==> config.mk <==
export PLATFORM = asap7
export DESIGN_NAME = alu_muldiv_ctrl
export DESIGN_NICKNAME = d
export VERILOG_FILES = /design/src/rtl/alu_muldiv_ctrl.sv
export SDC_FILE = /design/constraint.sdc
export NUM_CORES = 1
export LEC_CHECK = 0
export ABC_AREA = 0
export BUFFER_PORTS_ARGS = -buffer_cell BUFx2_ASAP7_75t_R
export CORE_ASPECT_RATIO = 1.25
export CORE_MARGIN = 0.5
export CORE_UTILIZATION = 65
export CORNER = TC
export CTS_BUF_LIST = BUFx4_ASAP7_75t_R
export DETAILED_ROUTE_END_ITERATION = 8
export PLACE_DENSITY = 0.85
export SYNTH_ARGS = -nofsm -noshare
export SYNTH_HDL_FRONTEND = slang
export SYNTH_SLANG_ARGS = --single-unit
==> constraint.sdc <==
# times in ps, capacitances in fF
create_clock -name clk -period 990 [get_ports clk]
set_input_delay 49.5 -clock clk [delete_from_list [all_inputs] [get_ports clk]]
set_output_delay 49.5 -clock clk [all_outputs]
set_load 10 [all_outputs]
==> src/rtl/alu_muldiv_ctrl.sv <==
// EX-stage ALU with a registered single-cycle path plus an iterative multiply/divide unit.
// HI/LO hold the last mult/div outcome; mfhi/mflo read them back.
module alu_muldiv_ctrl #(
    parameter int WIDTH      = 32,
    parameter int HAS_MULDIV = 1
) (
    input  logic             clk,
    input  logic             reset,
    input  logic             in_valid,
    output logic             in_ready,
    input  logic [1:0]       aluop,
    input  logic [5:0]       funct,
    input  logic [WIDTH-1:0] a,
    input  logic [WIDTH-1:0] b,
    output logic             out_valid,
    output logic [WIDTH-1:0] result,
    output logic             zero,
    output logic             illegal
);

    localparam int CW = $clog2(WIDTH);
    localparam logic [CW-1:0] LAST = CW'(WIDTH - 1);
    localparam bit MD = (HAS_MULDIV != 0);

    typedef enum logic [1:0] {IDLE, ITER, FIX} state_t;

    state_t             state;
    logic [CW-1:0]      count;
    logic [WIDTH-1:0]   hi, lo, mag;
    logic [2*WIDTH-1:0] acc;
    logic               is_div, neg_q, neg_r, div_zero;

    logic [WIDTH-1:0]   op_res;
    logic               op_illegal, op_md, op_div, op_signed;
    logic               a_neg, b_neg;
    logic [WIDTH-1:0]   a_mag, b_mag;

    always_comb begin
        op_res     = '0;
        op_illegal = 1'b0;
        op_md      = 1'b0;
        op_div     = 1'b0;
        op_signed  = 1'b0;
        if (!aluop[1]) begin
            op_res = aluop[0] ? a - b : a + b;
        end else begin
            case (funct)
                6'b100000: op_res = a + b;
                6'b100010: op_res = a - b;
                6'b100100: op_res = a & b;
                6'b100101: op_res = a | b;
                6'b100110: op_res = a ^ b;
                6'b100111: op_res = ~(a | b);
                6'b101010: op_res = {{(WIDTH-1){1'b0}}, ($signed(a) < $signed(b))};
                6'b101011: op_res = {{(WIDTH-1){1'b0}}, (a < b)};
                6'b010000: if (MD) op_res = hi; else op_illegal = 1'b1;
                6'b010010: if (MD) op_res = lo; else op_illegal = 1'b1;
                6'b011000: begin op_md = MD; op_signed = 1'b1; op_illegal = !MD; end
                6'b011001: begin op_md = MD; op_illegal = !MD; end
                6'b011010: begin op_md = MD; op_div = 1'b1; op_signed = 1'b1; op_illegal = !MD; end
                6'b011011: begin op_md = MD; op_div = 1'b1; op_illegal = !MD; end
                default:   op_illegal = 1'b1;
            endcase
        end
        a_neg = op_signed & a[WIDTH-1];
        b_neg = op_signed & b[WIDTH-1];
        a_mag = a_neg ? -a : a;
        b_mag = b_neg ? -b : b;
    end

    // One iteration step: shift-add for multiply, restoring shift-subtract for divide.
    logic [WIDTH:0]     sum, shifted, diff;
    logic [WIDTH-1:0]   rem_next;
    logic [2*WIDTH-1:0] mul_next, div_next;
    logic               ge;

    always_comb begin
        sum      = {1'b0, acc[2*WIDTH-1:WIDTH]} + (acc[0] ? {1'b0, mag} : '0);
        mul_next = {sum, acc[WIDTH-1:1]};
        shifted  = {acc[2*WIDTH-1:WIDTH], acc[WIDTH-1]};
        diff     = shifted - {1'b0, mag};
        ge       = !diff[WIDTH];
        rem_next = ge ? diff[WIDTH-1:0] : shifted[WIDTH-1:0];
        div_next = {rem_next, acc[WIDTH-2:0], ge};
    end

    logic [2*WIDTH-1:0] prod;
    logic [WIDTH-1:0]   quo, rem, fix_hi, fix_lo;

    always_comb begin
        prod = neg_q ? -acc : acc;
        quo  = acc[WIDTH-1:0];
        rem  = acc[2*WIDTH-1:WIDTH];
        if (is_div) begin
            fix_lo = div_zero ? '1 : (neg_q ? -quo : quo);
            fix_hi = neg_r ? -rem : rem;
        end else begin
            fix_hi = prod[2*WIDTH-1:WIDTH];
            fix_lo = prod[WIDTH-1:0];
        end
    end

    assign in_ready = (state == IDLE);

    always_ff @(posedge clk or posedge reset) begin
        if (reset) begin
            state     <= IDLE;
            count     <= '0;
            hi        <= '0;
            lo        <= '0;
            mag       <= '0;
            acc       <= '0;
            is_div    <= 1'b0;
            neg_q     <= 1'b0;
            neg_r     <= 1'b0;
            div_zero  <= 1'b0;
            out_valid <= 1'b0;
            result    <= '0;
            zero      <= 1'b0;
            illegal   <= 1'b0;
        end else begin
            out_valid <= 1'b0;
            case (state)
                IDLE: if (in_valid) begin
                    if (op_md) begin
                        state    <= ITER;
                        count    <= '0;
                        is_div   <= op_div;
                        mag      <= op_div ? b_mag : a_mag;
                        acc      <= {{WIDTH{1'b0}}, (op_div ? a_mag : b_mag)};
                        neg_q    <= a_neg ^ b_neg;
                        neg_r    <= a_neg;
                        div_zero <= (b == '0);
                    end else begin
                        out_valid <= 1'b1;
                        result    <= op_res;
                        zero      <= (op_res == '0);
                        illegal   <= op_illegal;
                    end
                end
                ITER: begin
                    acc   <= is_div ? div_next : mul_next;
                    count <= count + 1'b1;
                    if (count == LAST) state <= FIX;
                end
                FIX: begin
                    hi        <= fix_hi;
                    lo        <= fix_lo;
                    result    <= fix_lo;
                    zero      <= (fix_lo == '0);
                    illegal   <= 1'b0;
                    out_valid <= 1'b1;
                    state     <= IDLE;
                end
                default: state <= IDLE;
            endcase
        end
    end

endmodule

Word level (Yosys, flattened, before mapping) --
Cells that the tools add are included.
Storage, ports and cells: bits in registers 206, bits in latches 0, RAM bits 0, bits in read-only memories 0, input bits 75, output and inout port bits 36, logic and storage cells 115, memories 0
Operators by class: add/subtract/negate cells 10, multipliers 0, div/mod/pow operators 0, magnitude comparators 2, equality and inequality tests 21, shift operators 0, mux-type cells 46, bitwise logic cells 7, reductions and logical operators 15
Operators by type and width (number):
- 32-bit two-way mux | 15
- 32-bit one-hot mux with 10 select lines | 1
- 64-bit two-way mux | 4
- 32-bit negator | 4
- 64-bit one-hot mux with 2 select lines | 1
- 32-bit zero test | 3
- 32-bit less-than comparator | 2
- 64-bit negator | 1
- 32-bit one-hot mux with 2 select lines | 1
- 6-bit == test, second input constant | 8
- 6-bit by 5-bit == test with 1-bit output, second input constant | 6
- 32-bit by 32-bit adder with 33-bit output | 1
- 33-bit by 32-bit subtractor with 33-bit output | 1
- 32-bit adder | 1
- 32-bit AND | 1
- 32-bit inverter | 1
- 32-bit OR | 1
- 32-bit subtractor | 1
- 32-bit bitwise XOR | 1
- 1-bit two-way mux | 14
- 14-bit OR reduction | 1
- 3-bit AND reduction | 4
- 5-bit two-way mux | 2
- 5-bit one-hot mux with 2 select lines | 1
- 16 further kinds | 25

Depth between registers and ports, before layout --
Gate-level depths: netlist of run 1.
depth after elaboration 10, gate-level depth with buffers 21, gate-level depth less buffers 17

Worst setup path after synthesis of run 1 --
Ideal clock, no wire load.
path type flip-flop to flip-flop, from register acc[0], to register acc[59], library setup time 7.8 ps, data arrival time 763.1 ps, required time 982.2 ps, slack 219.1 ps, cell stages (with the launch flop) 22, buffers on the path 6, period minus slack after synthesis 770.9 ps, path through DFFASRHQNx1 -> BUFx2 -> BUFx2 -> BUFx2 -> BUFx2 -> BUFx2 -> BUFx2 -> NOR2x1 -> FAx1 -> NOR3x1 -> AO221x1 -> AO32x1 -> AO32x1 -> AO21x1 -> AO221x1 -> AO21x1 -> AO32x1 -> NAND2x1 -> OA22x2 -> XNOR2x2 -> AO32x1 -> AO31x2
On the way: cells in the longest elaborated chain, start to end 4
Ends and longest elaborated chain:
- start, declared | line 30 | logic [2*WIDTH-1:0] acc;
- start signal, assigned | line 130 | acc <= {{WIDTH{1'b0}}, (op_div ? a_mag : b_mag)};
- start signal, assigned | line 142 | acc <= is_div ? div_next : mul_next;
- 32-bit two-way mux | line 78 | sum = {1'b0, acc[2*WIDTH-1:WIDTH]} + (acc[0] ? {1'b0, mag} : '0);
- 32-bit by 32-bit adder with 33-bit output | line 78
- 64-bit two-way mux | line 142
- 64-bit one-hot mux with 2 select lines | line 123 | case (state)
No other way between the ends. A chain may end at the register's enable or synchronous reset.

Worst setup path in the final report of run 1 --
Ends and elaborated chain as after synthesis.

==> results of run 1 <==
state kept, by name, summed over array words and instances (netlist names):
name	cells
acc	64
hi	32
lo	32
mag	32
result	32
count	5
state	2
div_zero	1
illegal	1
is_div	1
neg_q	1
neg_r	1
out_valid	1
zero	1
placed cells by master, fill, tap and decap left out, drive strengths merged, types with 13 or more instances in the layout:
cell / instances
AO21: 358
XNOR2: 287
INV: 252
AND2: 242
OA21: 211
DFFASRHQN: 206
TIEHI: 206
NAND2: 205
BUF: 190
NOR2: 142
MAJ: 107
OA211: 105
AND3: 90
OR3: 87
OAI21: 81
OR2: 77
XOR2: 61
AOI21: 56
AND4: 45
AO221: 44
AO222: 40
AO32: 37
OR4: 37
AND5: 21
OR5: 21
AOI221: 19
AO22: 13
OA222: 13
area by class of cell:
type / instances / area share, %
clock inverter: 14 / 0.216
inverter: 238 / 2.62
clock buffer: 50 / 1.28
tap: 202 / 1.48
timing repair buffer: 140 / 2.77
tie: 206 / 2.26
multi-input combinational: 2482 / 69.8
sequential: 206 / 19.6
logic make-up (layout without fill, tap and decap cells):
group / Yosys count / count (layout)
compound gates: 1046 / 1046
xor+xnor: 348 / 348
fa+ha+maj: 112 / 112
buf+inv: 525 / 442
flops: 206 / 206
other cells: 1 / 206
simple gates: 976 / 976
what timing repair did:
item	4_1_cts	5_1_grt
hold buffers	3	0
resized for setup	0	0
endpoints found under the hold margin	59	0
setup buffers	0	0
worst min-delay path, stage by stage:
cell	delay, ps
BUFx2	15
BUFx2	17
BUFx2	20
INVx4	41
power groups by stage:
stage	registers [mW]	clock network [mW]	logic (mW)
floorplan	0.338	0	1.23
global placement	0.442	0	1.24
detailed placement	0.446	0	1.25
CTS	0.441	0.190	1.26
global route	0.450	0.201	1.31
finish	0.445	0.192	1.27
metal layers:
| layer | vias to the layer above | GRT usage [%] | share of wire [%] |
|---|---|---|---|
| M4 | 581 | 3.87 | 15 |
| M1 | 11300 | - | - |
| M3 | 3417 | 43.0 | 50 |
| M7 | - | 0.295 | 0.21 |
| M2 | 17700 | 41.2 | 26 |
| M5 | 18 | 12.1 | 9.5 |
| M6 | 6 | 0.0387 | 0.11 |
worst max path at each step:
stage              from      end  slack, ps  cells after the start
6_report         acc[0]  acc[59]        276                     16
3_3_place_gp   funct[0]     zero        241                     14
4_1_cts          acc[0]  acc[59]        283                     16
5_1_grt          acc[0]  acc[59]        260                     16
2_1_floorplan    acc[0]  acc[59]        219                     21
3_5_place_dp   funct[0]     zero        237                     14
==> summary.txt, run 1 <==
GRT
  • Grt total ovfl: 0
  • First-pass GRT wire length: 16500 um
  • GRT Resource Usage Total: about a fifth
  • Vias in the first global route: 28600
  • Largest net degree at the start of global routing: 105

Timing
  • Final setup violation count: 0
  • Final Max Tran Viols: 0
  • RSZ-0062 raised after global routing: false
  • Setup TNS: 0 ps
  • Worst hold margin: 7.14 ps
  • Worst setup margin: 276 ps
  • Tcrit/Tclk final: 72.1%
  • Final Hold Fails: 0
  • Slew HR: 18.1%
  • Fmax: ~1.4 GHz
  • Fin crit period: 714 ps
  • Clk_skew: 8.65 ps
  • Worst-Margin Slew: between 200 and 300 ps

Logic synthesis
  • Sequential share of the synthesized area: 20.1%
  • XOR/XNOR share of the synthesized area: roughly 14%
  • Combinational family with the most area after synthesis: compound AO/OA/AOI/OAI gates
  • Largest cells by area after synthesis: DFFASRHQNx1 20%, XNOR2x2 12%, AO21x1 8.1%
  • List of most frequent post-synthesis cells: 358 x AO21x1, 284 x XNOR2x2, 283 x BUFx2, 242 x AND2x2, 238 x INVx1
  • Cells after synthesis: 3214
  • Fraction of the mapped netlist area in simple logic gates: 22.8%
  • Leading area contributor after synthesis: DFFASRHQNx1
  • Synth top area share: 20.1%
  • Predominant post-synthesis flop cell: DFFASRHQNx1
  • Synthesized area: 388 sq um
  • Yosys reg bits: approximately 200
  • Yosys warnings: 1
  • Post-synthesis compound-gate area fraction: between 30% and 40%
  • Most numerous cell in the Yosys netlist: AO21x1
  • Average size of a mapped cell: roughly 0.12 sq um
  • Adder-Cell Fraction of Synth Area: 3.88%
  • Post-synth ARST share: 100%
  • Unique cell type count in the Yosys netlist: 42

Critical path
  • CP max stage cell: DFFASRHQNx1
  • CP top delay family: compound AO/OA/AOI/OAI gates
  • Critical Path AT: 806 ps
  • CP cell instances: BUFx3, NOR3x1, FAx1, AOI221x1, AO221x1, AO32x1, AO32x1, AO21x1, AO221x1, AO21x1, AO32x1, NAND2x1, OA22x2, XNOR2x2, AO32x1, AO31x2
  • CP Max Fanout: 23
  • FF-to-FF End: acc[59]
  • FF-to-FF setup slack: 276 ps
  • Reg-to-reg startpoint: acc[0]
  • Buf/Inv on CP: 1
  • CP most frequent cell: AO32x1
  • Worst setup EP type: flip-flop
  • Worst endpoint required time: 1082 ps
  • Worst Reg-to-Reg Cells: 16
  • CP Launch Type: flip-flop
  • Crit-path max cell delay: 93 ps
  • Setup Crit Path Kind: flip-flop to flip-flop

Clock network
  • Root Buffer Master: BUFx4
  • CTS clk-pin slew, worst paths: around 19 ps
  • CTS H-tree depth: 2
  • Clk sinks: 206
  • CTS tree: built
  • Clk Latency, worst-skew pair: 102 ps
  • Cts bufs inserted: 38
  • Clock tree buffer depth: 3

Die
  • Core area: between 500 and 600 sq um
  • I/O pins: about 110
  • Initial core utilization: 65.4%
  • Site Rows: 101
  • Die ar.: 647 sq um
  • Die X: between 20 and 25 um
  • Die height: ~28 um

Detailed routing
  • Post-Route WL: 11400 um
  • Via count: 33000
  • Initial DRC count: 1183
  • M2 wire length: 2940 um
  • M4 wire length: around 1700 um
  • Routed Antenna Nets: 0
  • Pre-antenna DRT Iters: 4
  • DRC viols: 0
  • Vias/cell: 9.32
  • Routed len/inst: 3.22 um
  • M3 wire len: 5660 um

Place
  • Area after DPL: 392 sq um
  • Post-Place Cells: 3470
  • Port Buffer Count: 110
  • Pre-CTS WS: 237 ps
  • Hpwl dp: approximately 9000 um
  • Final RePlAce weighted congestion: roughly 0.70

Finish
  • Flip-flop and latch area: around 80 sq um
  • Layout Cell Area excl Fill: 399 sq um
  • Area growth syn-to-layout: 2.83%
  • Finished Layout Cells: 3538
  • Util after Layout: slightly below 70%
  • # diodes: 0
  • Final nets: 3392
  • Filler cells: 3025
  • Fraction of layout cells with a size suffix above 1: between 40 and 50%
  • Area of the multi-input gates: 279 sq um

Power
  • Internal power: approximately 1.0 mW
  • Sw Ratio: 45.6%
  • Peak VDD IR: 2.95 mV
  • Switching power: 870 uW
  • Total power: 1.91 mW
  • Sequential power share: 23.3%
  • Clock share of power: 10.0%
  • Pwr per Cell Area: 4780 nW/um^2
  • Comb pwr share: 66.6%
  • Leakage Power: 301 nW

Flow run
  • Max-cap violations: 0

Run status
  • Status: finished clean

Min path
  • Worst hold path type: input pin to asynchronous set/reset pin
(Power assumes the default switching activity.)
==> run 2: changes to the inputs <==
--- a/config.mk
+++ b/config.mk
@@ -9,11 +9,11 @@
 export BUFFER_PORTS_ARGS = -buffer_cell BUFx2_ASAP7_75t_R
 export CORE_ASPECT_RATIO = 1.25
 export CORE_MARGIN = 0.5
-export CORE_UTILIZATION = 65
+export CORE_UTILIZATION = 58
 export CORNER = TC
 export CTS_BUF_LIST = BUFx4_ASAP7_75t_R
 export DETAILED_ROUTE_END_ITERATION = 8
-export PLACE_DENSITY = 0.85
+export PLACE_DENSITY = 0.81
 export SYNTH_ARGS = -nofsm -noshare
 export SYNTH_HDL_FRONTEND = slang
 export SYNTH_SLANG_ARGS = --single-unit
==> constraint.sdc (replaced) <==
# times in ps, capacitances in fF
create_clock -name clk -period 629 [get_ports clk]
set_input_delay 31.45 -clock clk [delete_from_list [all_inputs] [get_ports clk]]
set_output_delay 31.45 -clock clk [all_outputs]
set_load 10 [all_outputs]
==> run 2 against run 1 <==
  * Worst hold slack got worse by 5.8 ps
  * Sequential cell count unchanged
  * Highest routed layer unchanged
  * Cell count increased by 3.6%
  * Largest cell class unchanged
  * Power increased by 62%
  * First-iteration DRC count decreased by 27%
  * Utilization decreased by 5.1 points
  * Clock power increased by 72%
  * Combinational power increased by 67%
  * Worst setup slack got worse by 250 ps
  * Design area increased by 2.8%
==> summary.txt, run 2 (same netlist as run 1, synthesis figures left out) <==
Finish
  • Filler cells: 3397 (+12%)
  • Final nets: 3508 (+3.4%)
  • Area of the multi-input gates: 279 sq um (about the same)
  • Flip-flop and latch area: 78.1 sq um (unchanged)
  • Layout Cell Area excl Fill: 410 sq um (+2.8%)
  • Reg with most FFs: acc
  • Max reg flops: 64 (unchanged)
  • Util after Layout: 62.2% (-5.1 points)
  • Area growth syn-to-layout: 5.71%
  • # diodes: 0 (unchanged)
  • Most frequent cells in the layout: 358 x AO21x1, 284 x XNOR2x2, 242 x AND2x2
  • Finished Layout Cells: 3667 (+3.6%)
  • Fraction of layout cells with a size suffix above 1: 43.6% (+2.0 points)
  • Commonest non-fill, non-tap cell in the layout: AO21x1

Critical path
  • Setup Crit Path Kind: flip-flop to flip-flop
  • CP most frequent cell: AO32x1
  • CP max stage cell: DFFASRHQNx1
  • Crit-path max cell delay: 73 ps (-20 ps)
  • Worst setup EP type: flip-flop
  • Critical Path AT: 681 ps (-125 ps)
  • CP cell instances: BUFx3, BUFx6f, OAI21x1, AND4x1, AND2x2, AND4x1, AO211x2, AO21x1, AO32x1, AO32x1, AO32x1, XNOR2x2, NAND2x1, OA211x2, AO21x1
  • Worst endpoint required time: 709 ps (-372 ps)
  • Reg-to-reg startpoint: acc[0]
  • CP Max Fanout: 52 (+130%)
  • FF-to-FF setup slack: 29 ps (-247 ps)
  • CP Launch Type: flip-flop
  • FF-to-FF End: acc[58]
  • Worst Reg-to-Reg Cells: 15 (-1)

Detailed routing
  • Routed Antenna Nets: 0 (unchanged)
  • Initial DRC count: 868 (-27%)
  • Via count: 33600 (+1.8%)
  • Pre-antenna DRT Iters: 4 (unchanged)
  • DRC viols: 0 (unchanged)
  • Vias/cell: 9.15 (-1.8%)
  • Post-Route WL: 11800 um (+3.7%)
  • Routed len/inst: 3.22 um (about the same)

Timing
  • Tcrit/Tclk final: 95.5% (+23 points)
  • Clk_skew: 9.54 ps (+0.887 ps)
  • Fin crit period: 600 ps (-114 ps)
  • Setup TNS: 0 ps (unchanged)
  • Worst-Margin Slew: 265 ps (+3.13 ps)
  • RSZ-0062 raised after global routing: false
  • Worst setup margin: 28.5 ps (-247 ps)
  • Slew HR: 17.1% (-0.98 points)
  • Fmax: 1.67 GHz (+19%)
  • Final Hold Fails: 0 (unchanged)
  • Final setup violation count: 0 (unchanged)
  • Final Max Tran Viols: 0 (unchanged)

GRT
  • Vias in the first global route: 29200 (+2.0%)
  • GRT Resource Usage Total: 19.0% (-1.5 points)
  • Largest net degree at the start of global routing: 87 (-17%)
  • First-pass GRT wire length: 16900 um (+2.4%)
  • Grt total ovfl: 0 (unchanged)

Place
  • Hpwl dp: 9340 um (+6.3%)
  • Area after DPL: 403 sq um (+2.7%)
  • Port Buffer Count: 110 (unchanged)
  • Final RePlAce weighted congestion: 0.702 (-0.44%)
  • Post-Place Cells: 3591 (+3.5%)
  • Pre-CTS WS: 7.62 ps (-229 ps)

Min path
  • Worst hold path type: input pin to asynchronous set/reset pin

Clock network
  • Clock tree buffer depth: 3 (unchanged)
  • Clk Latency, worst-skew pair: 103 ps (about the same)
  • Post-CTS Setup Bufs: 0 (unchanged)
  • CTS H-tree depth: 2 (unchanged)
  • Cts hold-fix bufs: 7 (+4)
  • Root Buffer Master: BUFx4
  • Post-cts resize count: 0 (unchanged)
  • Cts bufs inserted: 39 (+2.6%)
  • Clk sinks: 206 (unchanged)
  • CTS clk-pin slew, worst paths: 19 ps (about the same)
  • CTS tree: built

Flow run
  • Max-cap violations: 0 (unchanged)

Run status
  • Status: finished clean

Die
  • Core area: 660 sq um (+11%)
  • Die ar.: 722 sq um (+12%)
  • I/O pins: 111 (unchanged)
  • Die height: 29.9 um (+5.7%)
  • Die X: 24.1 um (+5.6%)
  • Site Rows: 106 (+5.0%)
  • Initial core utilization: 58.8% (-6.6 points)

Power
  • Leakage Power: 316 nW (+5.0%)
  • Pwr per Cell Area: 7550 nW/um^2 (+58%)
  • Peak VDD IR: 3.32 mV (+13%)
==> run 2: cell types whose count changed in the layout (fill, tap and decap cells not counted), sizes merged <==
cell,before,now
INV,252,246
BUF,190,315
==> run 2: per-stage QoR <==
stage                     hold WS [ps]  power (mW)
after global placement            56.6        2.71
after detailed placement          57.4        2.74
final                             1.31        3.10
after floorplan                   40.9        2.49
after global routing             0.204        3.17
after CTS                       0.0752        3.06
==> run 2: power by group <==
| group | leakage, nW | total (mW) | switching, mW | internal (mW) |
|---|---|---|---|---|
| combinational | 275 | 2.12 | 1.05 | 1.08 |
| clock | 7.78 | 0.330 | 0.157 | 0.173 |
| sequential | 33.0 | 0.644 | 0.191 | 0.454 |
==> run 2: worst max-delay path: cells and delay by family (launching register included) <==
| kind | cells | cell delay, ps |
|---|---|---|
| DFF | 1 | 73 |
| and+or+nand+nor | 4 | 109 |
| AOI/OAI and AO/OA | 8 | 253 |
| xor gates and xnor gates | 1 | 40 |
| buffers and inverters | 2 | 60 |
==> run 2: layout make-up <==
class	instances	area share, %
multi-input combinational	2482	67.9
sequential	206	19.0
timing repair buffer	255	5.16
inverter	238	2.55
tie	206	2.20
tap	212	1.51
clock buffer	60	1.49
clock inverter	8	0.142
==> run 2: how the worst max path moves through the flow <==
stage | from | end | slack, ps | depth (start not counted)
2_1_floorplan | acc[0] | acc[59] | -10 | 21
3_3_place_gp | a[3] | zero | 14 | 18
3_5_place_dp | b[3] | zero | 8 | 18
4_1_cts | mag[0] | acc[59] | 35 | 15
5_1_grt | mag[0] | acc[59] | 17 | 15
6_report | acc[0] | acc[58] | 29 | 15
==> run 2: per-layer routing <==
layer,GRT usage [%],vias up,routed length (um),part of all wire [%]
M7,0.907,-,67,0.57
M6,0.0884,8,8,0.068
M5,9.51,13,941,8.0
M4,3.80,521,1680,14
M3,40.5,3407,5940,50
M2,38.1,18100,3170,27
M1,-,11500,-,-
==> run 3: changes to the inputs <==
--- a/config.mk
+++ b/config.mk
@@ -6,13 +6,14 @@
 export NUM_CORES = 1
 export LEC_CHECK = 0
 export ABC_AREA = 0
-export BUFFER_PORTS_ARGS = -buffer_cell BUFx2_ASAP7_75t_R
 export CORE_ASPECT_RATIO = 1.25
 export CORE_MARGIN = 0.5
-export CORE_UTILIZATION = 58
+export CORE_UTILIZATION = 60
 export CORNER = TC
 export CTS_BUF_LIST = BUFx4_ASAP7_75t_R
+export CTS_CLUSTER_DIAMETER = 10
 export DETAILED_ROUTE_END_ITERATION = 8
+export DONT_BUFFER_PORTS = 1
 export PLACE_DENSITY = 0.81
 export SYNTH_ARGS = -nofsm -noshare
 export SYNTH_HDL_FRONTEND = slang
==> run 3 against run 2 <==
  * Sequential cell count did not move
  * Non-clock buffer count decreased by 44
  * Register-to-register slack worse by 10 ps
  * First-iteration DRC count is 25% higher
  * Critical path type unchanged
==> summary.txt, run 3 (same netlist as run 1, synthesis figures left out) <==
Run status
  • Status: finished clean

Finish
  • Flip-flop and latch area: 78.1 sq um (unchanged)
  • Final nets: 3464 (-1.3%)
  • Util after Layout: 63.0% (+0.85 points)
  • Reg with most FFs: acc
  • Finished Layout Cells: 3619 (-1.3%)
  • Commonest non-fill, non-tap cell in the layout: AO21x1
  • Area of the multi-input gates: 279 sq um (unchanged)
  • # diodes: 0 (unchanged)
  • Max reg flops: 64 (unchanged)
  • Area growth syn-to-layout: 4.40%
  • Fraction of layout cells with a size suffix above 1: 42.8% (-0.73 points)
  • Filler cells: 3159 (-7.0%)
  • Most frequent cells in the layout: 358 x AO21x1, 284 x XNOR2x2, 242 x AND2x2

Timing
  • Slew HR: 13.8% (-3.3 points)
  • Final setup violation count: 0 (unchanged)
  • Fin crit period: 611 ps (+10.4 ps)
  • Final Max Tran Viols: 0 (unchanged)
  • Fmax: 1.64 GHz (-1.7%)
  • Final Hold Fails: 0 (unchanged)
  • RSZ-0062 raised after global routing: false
  • Worst setup margin: 18.2 ps (-10.4 ps)
  • Clk_skew: 9.20 ps (-0.341 ps)
  • Worst-Margin Slew: 276 ps (+10.5 ps)
  • Worst hold margin: 4.22 ps (+2.91 ps)
  • Tcrit/Tclk final: 97.1% (+1.6 points)

Die
  • Core area: 643 sq um (-2.6%)
  • Die height: 29.4 um (-1.6%)
  • I/O pins: 111 (unchanged)
  • Die X: 23.7 um (-1.6%)
  • Initial core utilization: 60.4% (+1.5 points)
  • Site Rows: 105 (-0.94%)
  • Die ar.: 699 sq um (-3.2%)

Critical path
  • Critical Path AT: 705 ps (+24 ps)
  • Reg-to-reg startpoint: mag[0]
  • CP Launch Type: flip-flop
  • Worst setup EP type: flip-flop
  • Worst endpoint required time: 723 ps (+14 ps)
  • Critical Path Start: mag[0]
  • CP Max Fanout: 4 (-92%)
  • Setup Crit Path Kind: flip-flop to flip-flop

Power
  • Switching power: 1.37 mW (-1.5%)
  • Leakage Power: 310 nW (-1.9%)
  • Sequential power share: 21.4% (+0.6 points)
  • Total power: 3.03 mW (-2.1%)
  • Clock share of power: 10.2% (-0.5 points)
  • Pwr per Cell Area: 7480 nW/um^2 (-0.91%)
  • Internal power: 1.66 mW (-2.7%)
  • Comb pwr share: 68.4% (about the same)
  • Peak VDD IR: 3.37 mV (+1.4%)
  • Sw Ratio: 45.3% (+0.30 points)

Detailed routing
  • DRC viols: 0 (unchanged)
  • M2 wire length: 3130 um (-1.2%)
  • Post-Route WL: 11900 um (+1.1%)
  • Routed len/inst: 3.30 um (+2.5%)
  • Routed Antenna Nets: 0 (unchanged)
  • Vias/cell: 9.25 (+1.1%)
  • M4 wire length: 1750 um (+4.1%)
  • Pre-antenna DRT Iters: 6 (+2)
  • Initial DRC count: 1087 (+25%)
  • M3 wire len: 5870 um (-1.2%)
  • Via count: 33500 (-0.19%)

Clock network
  • Post-CTS Setup Bufs: 0 (unchanged)
  • Clk Latency, worst-skew pair: 104 ps (+2 ps)
  • CTS tree: built
  • Root Buffer Master: BUFx4
  • CTS H-tree depth: 2 (unchanged)
  • Clock tree buffer depth: 3 (unchanged)
  • Cts bufs inserted: 39 (unchanged)
  • CTS clk-pin slew, worst paths: 19 ps (about the same)
  • Clk sinks: 206 (unchanged)

GRT
  • GRT Resource Usage Total: 20.0% (+1.0 points)
  • First-pass GRT wire length: 17200 um (+1.6%)
  • Vias in the first global route: 29100 (-0.12%)
  • Grt total ovfl: 0 (unchanged)
  • Largest net degree at the start of global routing: 69 (-21%)

Place
  • Hpwl dp: 9100 um (-2.6%)
  • Final RePlAce weighted congestion: 0.679 (-3.3%)
  • Pre-CTS WS: 15.2 ps (+7.60 ps)
  • Post-Place Cells: 3416 (-4.9%)
  • Port Buffer Count: 0 (-100%)

Min path
  • Worst hold path type: input pin to asynchronous set/reset pin

Flow run
  • Max-cap violations: 0 (unchanged)
-- run 3: changes by cell type in the layout (fill, tap and decap cells not counted), sizes merged --
cell  change
INV       +9
BUF      -55
-- run 3: critical path: stages, from the launching register on --
cell	delay (ps)
DFFASRHQNx1	76
NOR3x1	34
FAx1	61
AOI221x1	28
AO221x1	42
AO32x1	38
AO32x1	39
AO21x1	33
AO221x1	44
AO21x1	31
AO32x1	40
NAND2x1	20
OA22x2	26
XNOR2x2	34
AO32x1	31
AO31x2	22
-- run 3: final cells by class --
cell class                      count  area share [%]
Inverter                          238            2.59
Multi-Input combinational cell   2482            68.8
Timing Repair Buffer              211            4.12
Tap cell                          210            1.51
Clock buffer                       49            1.23
Sequential cell                   206            19.3
Clock inverter                     17           0.284
Tie cell                          206            2.22
-- run 3: worst paths after layout --
kind	endpoint	slack, ps	cells after the start
min reg2reg	illegal	58	1
max	acc[59]	18	15
max in group asynchronous	mag[12]	528	5
min	lo[10]	4	5
max reg2reg	acc[59]	18	15
min in group clk	acc[9]	5	5
-- run 3: layer usage --
metal | vias to the layer above | share of wire [%] | GRT usage [%]
M6 | 4 | 0.042 | 0.00923
M3 | 3546 | 49 | 41.6
M1 | 11400 | - | -
M5 | 12 | 9.8 | 12.0
M7 | - | 0.15 | 0.159
M4 | 568 | 15 | 4.68
M2 | 17900 | 26 | 39.8
-- run 3: power by group through the flow --
stage | combinational (mW) | sequential, mW | clock (mW)
after CTS | 2.05 | 0.643 | 0.306
after global routing | 2.13 | 0.654 | 0.321
after detailed placement | 2.01 | 0.650 | 0
after floorplan | 1.96 | 0.532 | 0
after global placement | 1.99 | 0.647 | 0
final | 2.07 | 0.648 | 0.308
-- run 3: timing repair --
action,4_1_cts,5_1_grt
hold buffers,134,3
hold endpoints to repair,132,3
gates resized for setup,0,1
endpoints found under the setup margin,0,1
-- run 3: stage by stage --
step                      setup TNS [ps]  cell area [sq um]
after floorplan                    -10.6                398
after global placement                 0                389
after detailed placement               0                389
after global routing                   0                405
final                                  0                405
after CTS                              0                405
